<file path="src/rtl/between_to_com_pkg.sv">
// between_pkg: state encodings, CRC8 constants and helper shared by between_to_com.
// FRAME_BITS is 11 when PARITY_EN is defined (8E1), otherwise 10 (8N1).
package between_pkg;
  typedef enum logic {H_IDLE, H_ACK} hState_t;
  typedef enum logic [2:0] {T_IDLE, T_START, T_DATA, T_PARITY, T_STOP} tState_t;
  localparam logic [7:0] CRC8_POLY = 8'h07;
  localparam logic [7:0] CRC8_INIT = 8'h00;
`ifdef PARITY_EN
  localparam int FRAME_BITS = 11;
`else
  localparam int FRAME_BITS = 10;
`endif
  function automatic logic [7:0] crc8Next(input logic [7:0] crc, input logic [7:0] data);
    logic [7:0] c;
    c = crc ^ data;
    for (int i = 0; i < 8; i++) c = c[7] ? {c[6:0], 1'b0} ^ CRC8_POLY : {c[6:0], 1'b0};
    return c;
  endfunction
endpackage

</file>
<file path="src/rtl/between_to_com_if.sv">
// between_to_com_if: 4-phase parallel link (byte, sent strobe, receive acknowledge).
interface between_to_com_if;
  logic [7:0] tdata;
  logic tsent;
  logic trecieve;
  modport master(output tdata, tsent, input trecieve);
  modport slave(input tdata, tsent, output trecieve);
endinterface

</file>
<file path="src/rtl/between_to_com_uart_tx_core.sv">
// uart_tx_core: UART serializer, LSB first; inserts even parity when PARITY_EN is defined.
module uart_tx_core
  import between_pkg::*;
#(
  parameter int CLKS_PER_BIT = 1
) (
  input  logic       clk,
  input  logic       reset,
  input  logic       start,
  input  logic [7:0] data,
  output logic       ready,
  output logic       tx
);
  localparam int CW = CLKS_PER_BIT > 1 ? $clog2(CLKS_PER_BIT) : 1;
  tState_t state, stateNext;
  logic [CW-1:0] baudCnt, baudNext;
  logic [2:0] bitCnt, bitNext;
  logic [7:0] shiftReg, shiftNext;
  logic bitEnd;
`ifdef PARITY_EN
  logic parity, parityNext;
`endif
  always_ff @(posedge clk or negedge reset)
    if (!reset) begin
      state <= T_IDLE;
      baudCnt <= '0;
      bitCnt <= '0;
      shiftReg <= '0;
`ifdef PARITY_EN
      parity <= 1'b0;
`endif
    end else begin
      state <= stateNext;
      baudCnt <= baudNext;
      bitCnt <= bitNext;
      shiftReg <= shiftNext;
`ifdef PARITY_EN
      parity <= parityNext;
`endif
    end
  always_comb begin
    stateNext = state;
    baudNext = baudCnt;
    bitNext = bitCnt;
    shiftNext = shiftReg;
`ifdef PARITY_EN
    parityNext = parity;
`endif
    bitEnd = baudCnt == CW'(CLKS_PER_BIT - 1);
    if (state == T_IDLE) begin
      if (start) begin
        stateNext = T_START;
        baudNext = '0;
        bitNext = '0;
        shiftNext = data;
`ifdef PARITY_EN
        parityNext = ^data;
`endif
      end
    end else if (!bitEnd) baudNext = baudCnt + CW'(1);
    else begin
      baudNext = '0;
      case (state)
        T_START: stateNext = T_DATA;
        T_DATA: begin
          shiftNext = shiftReg >> 1;
          bitNext = bitCnt + 3'd1;
`ifdef PARITY_EN
          if (bitCnt == 3'd7) stateNext = T_PARITY;
`else
          if (bitCnt == 3'd7) stateNext = T_STOP;
`endif
        end
        T_PARITY: stateNext = T_STOP;
        default: stateNext = T_IDLE;
      endcase
    end
  end
  assign ready = state == T_IDLE;
`ifdef PARITY_EN
  assign tx = state == T_START ? 1'b0 : state == T_DATA ? shiftReg[0] : state == T_PARITY ? parity : 1'b1;
`else
  assign tx = state == T_START ? 1'b0 : state == T_DATA ? shiftReg[0] : 1'b1;
`endif
endmodule

</file>
<file path="src/rtl/between_to_com.sv">
// between_to_com: parallel-link receiver feeding a FIFO drained by a UART transmitter, with running CRC8.
// PARITY_EN (defined) switches the line format from 8N1 to 8E1.
module between_to_com
  import between_pkg::*;
#(
  parameter int DEPTH = 16,
  parameter int CLKS_PER_BIT = 1
) (
  input  logic               clk,
  input  logic               reset,
  between_to_com_if.slave    link,
  output logic               tx,
  output logic [7:0]         crc,
  output logic [9:0]         byte_count,
  output logic               fifo_full,
  output logic               busy
);
  localparam int AW = $clog2(DEPTH);
  localparam int PW = AW + 1;
  logic sentMeta, sentS;
  hState_t hState, hNext;
  logic [PW-1:0] wrPtr, rdPtr;
  logic [7:0] mem [DEPTH];
  logic fifoEmpty, wrEn, rdEn, txReady;
  assign fifoEmpty = wrPtr == rdPtr;
  assign fifo_full = wrPtr[AW] != rdPtr[AW] && wrPtr[AW-1:0] == rdPtr[AW-1:0];
  assign wrEn = hState == H_IDLE && sentS && !fifo_full;
  assign rdEn = txReady && !fifoEmpty;
  assign link.trecieve = hState == H_ACK;
  assign busy = !fifoEmpty || !txReady;
  always_comb hNext = hState == H_IDLE ? (wrEn ? H_ACK : H_IDLE) : (sentS ? H_ACK : H_IDLE);
  always_ff @(posedge clk or negedge reset)
    if (!reset) begin
      sentMeta <= 1'b0;
      sentS <= 1'b0;
      hState <= H_IDLE;
      wrPtr <= '0;
      rdPtr <= '0;
      crc <= CRC8_INIT;
      byte_count <= '0;
    end else begin
      sentMeta <= link.tsent;
      sentS <= sentMeta;
      hState <= hNext;
      if (wrEn) begin
        wrPtr <= wrPtr + PW'(1);
        crc <= crc8Next(crc, link.tdata);
        byte_count <= byte_count + 10'(byte_count != 10'd1023);
      end
      if (rdEn) rdPtr <= rdPtr + PW'(1);
    end
  // storage needs no reset: pointers alone define the contents
  always_ff @(posedge clk)
    if (wrEn) mem[wrPtr[AW-1:0]] <= link.tdata;
  uart_tx_core #(.CLKS_PER_BIT(CLKS_PER_BIT)) txCore (
    .clk(clk),
    .reset(reset),
    .start(rdEn),
    .data(mem[rdPtr[AW-1:0]]),
    .ready(txReady),
    .tx(tx)
  );
endmodule

</file>
<file path="src/flat_wrapper.sv">
// flat-port wrapper written by rule: the top's interface ports become plain ports
module between_to_com_flat import between_pkg::*;
#(
  parameter int DEPTH = 16,
  parameter int CLKS_PER_BIT = 1
)
  (clk, reset, tx, crc, byte_count, fifo_full, busy, link_tdata, link_tsent, link_trecieve);
  between_to_com_if link_i ();
  input  logic clk;
  input  logic reset;
  output logic tx;
  output logic [7:0] crc;
  output logic [9:0] byte_count;
  output logic fifo_full;
  output logic busy;
  input wire logic [$bits(link_i.tdata)-1:0] link_tdata;
  input wire logic [$bits(link_i.tsent)-1:0] link_tsent;
  output wire logic [$bits(link_i.trecieve)-1:0] link_trecieve;
  assign link_i.tdata = link_tdata;
  assign link_i.tsent = link_tsent;
  assign link_trecieve = link_i.trecieve;
  between_to_com #(.DEPTH(DEPTH), .CLKS_PER_BIT(CLKS_PER_BIT)) u_core (.clk(clk), .reset(reset), .link(link_i), .tx(tx), .crc(crc), .byte_count(byte_count), .fifo_full(fifo_full), .busy(busy));
endmodule
</file>
<file path="config.mk">
export PLATFORM = ihp-sg13g2
export DESIGN_NAME = between_to_com_flat
export DESIGN_NICKNAME = d
export VERILOG_FILES = /design/src/rtl/between_to_com_pkg.sv /design/src/rtl/between_to_com_if.sv /design/src/rtl/between_to_com_uart_tx_core.sv /design/src/rtl/between_to_com.sv /design/src/flat_wrapper.sv
export SDC_FILE = /design/constraint.sdc
export NUM_CORES = 1
export LEC_CHECK = 0
export BUFFER_PORTS_ARGS = -buffer_cell sg13g2_buf_2
export CORE_ASPECT_RATIO = 2
export CORE_UTILIZATION = 61
export CTS_CLUSTER_DIAMETER = 150
export DETAILED_ROUTE_END_ITERATION = 8
export MAX_ROUTING_LAYER = Metal4
export PLACE_DENSITY = 0.85
export SETUP_SLACK_MARGIN = 0.3
export SYNTH_ARGS = -nofsm -noshare
export SYNTH_HDL_FRONTEND = slang
export SYNTH_SLANG_ARGS = --single-unit
export TNS_END_PERCENT = 5
</file>
<file path="constraint.sdc">
create_clock -name clk -period 1.8 [get_ports clk]
set_input_delay 0 -clock clk [delete_from_list [all_inputs] [get_ports clk]]
set_output_delay 0 -clock clk [all_outputs]
set_load 0.1 [all_outputs]
</file>
==> results of run 1 <==
[what timing repair did]
item,CTS,global route
hold buffers,10,0
endpoints found under the hold margin,24,0
setup buffers,1,3
endpoints found under the setup margin,107,107
pin swaps,1,3
gates resized for setup,7,0
[metrics by stage]
| stage | util | power [mW] | cell area [sq um] | hold WS [ps] | std cells |
|---|---|---|---|---|---|
| 5_1_grt | 0.739 | 18.1 | 18000 | 95.6 | 821 |
| 6_report | 0.739 | 17.5 | 18000 | 106 | 821 |
| 4_1_cts | 0.737 | 17.5 | 17900 | 99.8 | 818 |
| 3_5_place_dp | 0.664 | 13.4 | 16100 | 105 | 745 |
| 3_3_place_gp | 0.664 | 13.2 | 16100 | 105 | 745 |
| 2_1_floorplan | - | 12.4 | 16000 | 32.2 | 698 |
[synthesized netlist by cell type, types with 2 or more instances]
cell type | instances | share of area
and2_1 | 4 | 0.0024
dfrbpq_1 | 173 | 0.56
xor2_1 | 9 | 0.0087
nor3_1 | 4 | 0.0024
buf_8 | 11 | 0.017
and4_1 | 3 | 0.0029
nand2_1 | 21 | 0.010
nor4_1 | 3 | 0.0022
mux2_1 | 142 | 0.17
nand3_1 | 7 | 0.0042
nor4_2 | 4 | 0.0058
nor2_1 | 6 | 0.0029
mux4_1 | 40 | 0.10
xnor2_1 | 42 | 0.040
o21ai_1 | 13 | 0.0078
nand4_1 | 12 | 0.0087
buf_4 | 8 | 0.0077
a21oi_1 | 4 | 0.0024
buf_16 | 2 | 0.0060
nor2b_1 | 4 | 0.0024
buf_2 | 13 | 0.0078
a21oi_2 | 2 | 0.0019
inv_1 | 8 | 0.0029
buf_1 | 22 | 0.011
nand2b_1 | 6 | 0.0036
[per-layer routing]
| layer | wire (um) | global-route usage | vias up |
|---|---|---|---|
| Metal3 | 9730 | 0.123 | 247 |
| Metal4 | 1780 | 0.00577 | 0 |
| Metal2 | 16300 | 0.305 | 2567 |
| Metal1 | - | - | 2596 |
| Metal5 | 0 | - | - |
[worst max-delay path, delay by kind of cell, from the launching register on]
family                 cells  cell delay (ps)
AND/OR/NAND/NOR            2              680
multiplexers               1              300
flip-flops                 1              240
buffers and inverters      1              160
XOR/XNOR                   1              130
AO/OA/AOI/OAI              1              110
[power groups by stage]
stage          logic, mW  clock network, mW  registers (mW)
5_1_grt             5.49               4.12            8.53
3_3_place_gp        4.88                  0            8.34
3_5_place_dp        4.99                  0            8.43
4_1_cts             5.12               3.93            8.40
6_report            5.18               3.93            8.40
2_1_floorplan       3.74                  0            8.64
[cell type report]
| cell class | count | area (sq um) |
|---|---|---|
| Clock buffer | 49 | 1500 |
| Clock inverter | 13 | 70.8 |
| Fill cell | 855 | 6340 |
| Inverter | 9 | 50.8 |
| Multi-Input combinational cell | 332 | 5820 |
| Sequential cell | 173 | 8480 |
| Tie cell | 128 | 929 |
| Timing Repair Buffer | 117 | 1120 |
[worst min-delay path by stage]
stage	from	end	slack, ps
after floorplan	link_tsent	u_core.sentMeta	30
after global placement	link_tsent	u_core.sentMeta	110
after detailed placement	link_tsent	u_core.sentMeta	100
after CTS	link_tsent	u_core.sentMeta	100
after global routing	link_tsent	u_core.sentMeta	100
final	link_tsent	u_core.sentMeta	110
[kinds of logic (layout without fill, tap and decap cells)]
family | Yosys count | after routing | share of synthesized area
AOI/OAI and AO/OA | 21 | 21 | 0.0139
other | 1 | 128 | 0.000481
and+or+nand+nor | 78 | 78 | 0.0510
xor gates and xnor gates | 51 | 51 | 0.0490
muxes | 182 | 182 | 0.272
DFF | 173 | 173 | 0.561
buffers and inverters | 65 | 188 | 0.0526
[sequential cells by signal (all words and copies together), names as in the netlist]
name	count
u_core.byte_count	10
u_core.crc	8
u_core.link.trecieve	1
u_core.mem	128
u_core.rdPtr	5
u_core.sentMeta	1
u_core.sentS	1
u_core.txCore.bitCnt	3
u_core.txCore.shiftReg	8
u_core.txCore.state	3
u_core.wrPtr	5
==> impl_results.md, run 1 <==
- CP Cell Sequence: xnor2_1 -> nand4_1 -> o21ai_1 -> buf_2 -> nor4_2 -> mux2_1
- Port bufs: 32
- I/O pin total: 33
- Worst Max-Slew Pin Slew: between 700 and 800 ps
- Slowest CP cell: nor4_2
- Critical Path Start Type: flip-flop
- WL final: 27.8 mm
- Ant. Diodes: 0
- CP peak stage delay: about 610 ps
- Worst IR Drop VDD: 21,000 uV
- Reg2reg path depth: 6
- Pwr/cell area: 974 mW/mm^2
- Hold Path Stages: 2
- Unrepaired setup endpoints after global routing: yes
- Arr. time, crit path: 1990 ps
- Min cycle time layout: 1740 ps
- F_max: 574 MHz
- Final HPWL DP: 20.0 mm
- Post-Place Worst Slack: 13.0 ps
- Clock-pin slew on the worst setup and hold paths: 30 ps
- Fin. max-slew vios: 0
- DIE WIDTH: 146 um
- TAP cells: 0
- H-tree lvl count: 5
- Pin count of the biggest net entering global routing: 17
- Pre-antenna DRT Iters: 5
- Sequential element share of the synthesized area: 0.561
- Starting DRC count in detailed routing: ~440
- Commonest cells after routing, fill and taps aside: dfrbpq_1 (173), mux2_1 (142), tiehi (128)
- Share of cells above drive strength 1: 0.132
- Crit share post-route: 0.968
- R2R Setup Slk: 60 ps
- Switching share of power: 0.260
- Internal power: about 13 mW
- Sw Pwr: 4.55 mW
- Root buffer cell: buf_8
- Synth Instances: 571
- # setup viols final: 0
- Remaining DRCs: 0
- Row count: 58
- Starting Density: 0.621
- TNS Setup: 0 ps
- Crit path max fanout: 8
- GRT Overall Usage: 0.142
- Worst-Skew Late Latency: roughly 370 ps
- Setup crit end: u_core.mem[12][1]
- Antenna-violating nets left: 0
- Critical path required time: 2050 ps
- Vert. Die Dim: 257 um
- First-pass GRT wire length: 42.0 mm
- Min-delay worst type: input pin to flip-flop
- Core Box Area: 0.0243 sq mm
- Initial antenna violation count: 0
- Routed vias/inst: 6.59
- Via count: 5,410
- WL per Instance: 33.9 um
- Comb power frac: 0.296
- CTS Sinks: about 170
- Vias in the first global route: around 5,500
- CP Class: flip-flop to flip-flop
- Final setup skew: approximately 10 ps
- Max-fanout violation count: 1
- CTS tree: built
- Slew headroom: 0.708
- Leakage: 558 nW
- Failing checks: fanout limit
- Worst Setup SP: u_core.wrPtr[3]
- Seq cells post-synth: 173
- R2r endpoint: u_core.mem[12][1]
- Final nets: about 820
- Layout Area Growth over Synthesis: 19.0%
- Gr ovfl total: 0
- Placer Congestion: 0.611
- TritonCTS Buffers: 49
- Max cap viols: 0
- Synth warn: 1
- Netlist Area Pre-Place: 0.0151 sq mm
- Clk network pwr share: 0.224
- Crit end category: flip-flop
- Final setup margin: 57.6 ps
- Yosys cell types: 33
- Mean post-synth cell area: 26.4 sq um
- Post-synth top flop: dfrbpq_1
- Final hold vios: 0
- DIE AREA: 0.0377 sq mm
- Worst r2r src: u_core.wrPtr[3]
- Status: complete, but fails checks
- Reg power frac: 0.480
- Clock Path Buffers: 3
- Most common cell after layout, fill and taps aside: dfrbpq_1
(Power assumes the default switching activity.)
==> inputs of run 2 (changes only) <==
- PLACE_DENSITY: 0.85 -> not set
- PLACE_DENSITY_LB_ADDON: not set -> 0.2
==> run 2 against run 1 <==
Net effect: the flow still finishes with violations (fanout limit); die area unchanged; register-to-register slack better by 150 ps; routed wire length down 2.2%; count of clock-buffer cells in the layout unchanged; total power down 0.84%; sequential share of layout area about the same; final area about the same; core utilization about the same; setup slack better by 150 ps; flip-flop and latch count unchanged; non-clock buffer count unchanged.
==> impl_results.md, run 2 (synthesis results as in run 1) <==
- Status: complete, but fails checks
- Failing checks: fanout limit
- Crit end category: flip-flop
- Pre-antenna DRT Iters: 4
- Layout Area Growth over Synthesis: 19.0%
- Row count: 58
- Vert. Die Dim: 257 um
- Placed cell count: 743
- Starting DRC count in detailed routing: 310
- H-tree lvl count: 5
- Hold Startpoint: link_tsent
- Hold Path Stages: 2
- Gr ovfl total: 0
- Metal3 routed WL: about 10 mm
- Starting Density: 0.621
- Metal2 WL: about 16 mm
- Final setup skew: 9.00 ps
- Unrepaired setup endpoints after global routing: yes
- Remaining DRCs: 0
- Fin. max-slew vios: 0
- Routed vias/inst: approximately 6.3
- Critical Path Start Type: flip-flop
- DIE WIDTH: 146 um
- Pwr/cell area: 966 mW/mm^2
- Ant. Diodes: 0
- Core Box Area: 0.0243 sq mm
- GRT Overall Usage: 0.140
- Final HPWL DP: a little under 20 mm
- Final nets: 821
- Worst-Skew Late Latency: 370 ps
- CTS Sinks: between 150 and 200
- First-pass GRT wire length: around 41 mm
- Port bufs: 32
- Max-fanout violation count: 1
- Antenna-violating nets left: 0
- Worst IR Drop VDD: 13,000 uV
- I/O pin total: 33
- WL per Instance: 33.1 um
- Initial antenna violation count: 0
- Pin count of the biggest net entering global routing: 17
- Final cell count without fillers: approximately 800
- Root buffer cell: buf_8
- Critical path required time: 2050 ps
- WL final: approximately 27 mm
- Placer Congestion: around 0.6
- DIE AREA: between 0.03 and 0.04 sq mm
- Leakage: 542 nW
- Worst r2r src: u_core.rdPtr[2]
- Min cycle time layout: 1600 ps
- F_max: 626 MHz
- TritonCTS Buffers: 49
- # setup viols final: 0
- Share of cells above drive strength 1: 0.140
- Clock-pin slew on the worst setup and hold paths: 30 ps
- Min-delay worst type: input pin to flip-flop
- Max cap viols: 0
- Commonest cells after routing, fill and taps aside: dfrbpq_1 (171), mux2_1 (142), tiehi (128)
- Arr. time, crit path: roughly 1900 ps
- Crit share post-route: 0.887
- TAP cells: 0
- Slew headroom: 0.732
- Most common cell after layout, fill and taps aside: dfrbpq_1
- Via count: 5,191
- Clock Path Buffers: 3
- Worst Max-Slew Pin Slew: between 600 and 700 ps
- Vias in the first global route: ~5,400
- Largest register FFs: 128
- Reg2reg path depth: 6
- Crit path max fanout: 8
- Final hold vios: 0
- Metal4 WL post-DR: 1.40 mm
- Worst Setup SP: u_core.rdPtr[2]
- CP Class: flip-flop to flip-flop
- TNS Setup: 0 ps
- CTS tree: built
[run 2: timing repair]
item                                    in CTS  in global routing
endpoints found under the hold margin       28                  0
gates resized for setup                      6                  5
endpoints found under the setup margin      56                104
pin swaps                                    1                  4
hold buffers                                10                  0
setup buffers                                2                  4
[run 2: final cells by class]
type / count / area, sq um
Inverter: 9 / 50.8
Tie cell: 128 / 929
Clock buffer: 49 / 1500
Sequential cell: 173 / 8480
Multi-Input combinational cell: 332 / 5820
Timing Repair Buffer: 117 / 1110
Fill cell: 956 / 6340
Clock inverter: 13 / 70.8
[run 2: report_power, final]
part / switching (mW) / internal, mW
Sequential: 0.744 / 7.64
Combinational: 2.42 / 2.64
Clock: 1.26 / 2.66
Total: 4.42 / 12.9
[run 2: final timing paths]
kind | endpoint | slack [ps]
min | u_core.sentMeta | 100
max in group asynchronous | u_core.txCore.shiftReg[6] | 1020
min in group asynchronous | u_core.sentMeta | 200
max reg2reg | u_core.txCore.shiftReg[2] | 200
min reg2reg | u_core.sentS | 200
max | u_core.txCore.shiftReg[2] | 200
[run 2: routing by layer]
layer / track usage / vias up / share of wire
Metal1: - / 2600 / -
Metal2: 0.293 / 2453 / 0.59
Metal3: 0.125 / 138 / 0.36
Metal4: 0.00589 / 0 / 0.051
Metal5: - / - / 0
[run 2: metrics by stage]
stage / power, mW / utilization / area [sq um] / worst slack (ps) / hold WS (ps)
6_report: 17.4 / 0.739 / 18000 / 203 / 98.2
2_1_floorplan: 12.4 / - / 16000 / 341 / 32.2
3_3_place_gp: 13.2 / 0.663 / 16100 / 79.9 / 94.2
5_1_grt: 18.0 / 0.739 / 18000 / 110 / 58.2
3_5_place_dp: 13.4 / 0.663 / 16100 / 84.2 / 93.3
4_1_cts: 17.4 / 0.736 / 17900 / 184 / 72.9
[run 2: worst max-delay path, cell delays in order (launching register included)]
cell and delay (ps):
dfrbpq_1 220, buf_1 270, buf_1 240, mux4_1 310, mux4_1 210, mux2_1 120
mux2_1 110
==> inputs of run 3 (changes only) <==
- CORE_UTILIZATION: 61 -> 62
- CTS_BUF_LIST: not set -> sg13g2_buf_8
- HOLD_SLACK_MARGIN: not set -> 0.12
==> run 3 against run 2 <==
Net effect: die area down 1.3%; count of clock-buffer cells in the layout did not move; register-to-register slack got worse by 130 ps; via count fell by 0.85%; global-route usage fell by 0.43 points; the run still ends with fanout limit unresolved; highest routed layer unchanged.
==> impl_results.md, run 3 (synthesis results as in run 1) <==
- Status: complete, but fails checks
- Failing checks: fanout limit
- Unrepaired setup endpoints after global routing: yes
- First-pass GRT wire length: 39.9 mm
- # setup viols final: 0
- Min-delay worst type: input pin to asynchronous set/reset pin
- Pin count of the biggest net entering global routing: 17
- Storage cell area: 0.00848 sq mm
- Most common cell after layout, fill and taps aside: dfrbpq_1
- Leakage: roughly 540 nW
- Metal2 WL: 15.4 mm
- I/O pin total: 33
- Critical Path Start Type: flip-flop
- Largest register FFs: 128
- Remaining DRCs: 0
- Gr ovfl total: 0
- DIE AREA: about 0.037 sq mm
- Min cycle time layout: 1730 ps
- Row count: between 50 and 60
- TritonCTS Buffers: 49
- Final hold vios: 0
- Post-Place Worst Slack: -27.6 ps
- Layout Area Growth over Synthesis: 16.3%
- Share of cells above drive strength 1: 0.143
- Worst-Skew Late Latency: 310 ps
- Worst IR Drop VDD: 17,000 uV
- Via count: 5,147
- Worst Setup SP: u_core.rdPtr[2]
- TNS Setup: 0 ps
- Port bufs: 32
- Starting DRC count in detailed routing: 298
- DIE WIDTH: 145 um
- Max-fanout violation count: 1
- Final nets: between 800 and 900
- Vert. Die Dim: 256 um
- CTS tree: built
- WL final: roughly 26 mm
- Antenna-violating nets left: 0
- WL per Instance: between 30 and 40 um
- Worst r2r src: u_core.rdPtr[2]
- H-tree lvl count: 5
- Crit end category: flip-flop
- Final setup margin: 74.4 ps
- Pre-antenna DRT Iters: 4
- Max cap viols: 0
- Final setup skew: between 9 and 10 ps
- CTS Sinks: 173
- Vias in the first global route: between 5,000 and 6,000
- CP Class: flip-flop to flip-flop
- Fill cell count: 957
- GRT Overall Usage: 0.135
- Clock-pin slew on the worst setup and hold paths: ~30 ps
- F_max: roughly 580 MHz
- Initial antenna violation count: 0
- Commonest cells after routing, fill and taps aside: dfrbpq_1 (170), mux2_1 (142), tiehi (128)
- Starting Density: 0.626
- Crit share post-route: 0.959
- Multi-input gate area: 0.00582 sq mm
- Metal4 WL post-DR: 887 um
- Pwr/cell area: about 950 mW/mm^2
- Arr. time, crit path: 1900 ps
- Clock Path Buffers: 3
- Fin. max-slew vios: 0
- Critical path required time: a little under 2000 ps
- Worst Max-Slew Pin Slew: 805 ps
- Placer Congestion: 0.598
- Root buffer cell: buf_8
- Routed vias/inst: 6.31
- Ant. Diodes: 0
- Crit path max fanout: 7
- Core Box Area: 0.0241 sq mm
- TAP cells: 0
- Final HPWL DP: a little under 20 mm
- Metal3 routed WL: 9.59 mm
- Slew headroom: 0.679
run 3: changes by cell type in the layout (fill, tap and decap cells not counted), sizes merged:
cell / previous run / this run
buf: 156 / 152
dlygate4sd3: 10 / 9
run 3: cell type report:
class | count | area share
clock buffer | 49 | 0.0658
clock inverter | 13 | 0.00403
inverter | 9 | 0.00289
multi-input combinational | 332 | 0.332
sequential | 173 | 0.483
tie | 128 | 0.0529
timing repair buffer | 112 | 0.0594
run 3: power by group:
group	switching, mW	internal, mW
Clock	1.16	2.01
Combinational	2.42	2.66
Sequential	0.732	7.64
run 3: critical path, cell delays in order (launching register included):
cell and delay, ps:
dfrbpq_1 190, buf_1 190, buf_2 220, buf_1 220
mux4_1 280, mux4_1 240, mux2_1 140, mux2_1 120
run 3: worst paths after layout:
check / cells past startpoint / slack (ps) / endpoint
setup reg to reg: 7 / 70 / u_core.txCore.shiftReg[2]
hold reg to reg: 0 / 200 / u_core.sentS
setup / recovery: 7 / 70 / u_core.txCore.shiftReg[2]
max in group asynchronous: 3 / 1340 / u_core.txCore.shiftReg[3]
min in group clk: 2 / 170 / u_core.sentMeta
hold / removal: 2 / 150 / u_core.txCore.state[0]
run 3: metal layers:
layer   share of wire  up-vias  global-route usage
Metal1              -     2587                   -
Metal2           0.60     2443               0.285
Metal3           0.37      117               0.122
Metal4          0.034        0             0.00312
Metal5              0        -                   -
run 3: through the flow:
step	utilization	hold slack (ps)	instances	power [mW]	instance area [sq um]
final	0.728	145	816	16.6	17600
after global routing	0.728	144	816	17.3	17600
after CTS	0.725	140	815	16.6	17500
after detailed placement	0.668	94.9	743	13.4	16100
after global placement	0.668	93.6	743	13.2	16100
after floorplan	-	32.2	698	12.4	16000
run 3: what timing repair did:
item | 4_1_cts | 5_1_grt
resized for setup | 1 | 23
setup endpoints to repair | 88 | 125
pin swaps | 1 | 15
setup buffers | 1 | 1
hold buffers | 9 | 0
endpoints found under the hold margin | 53 | 0
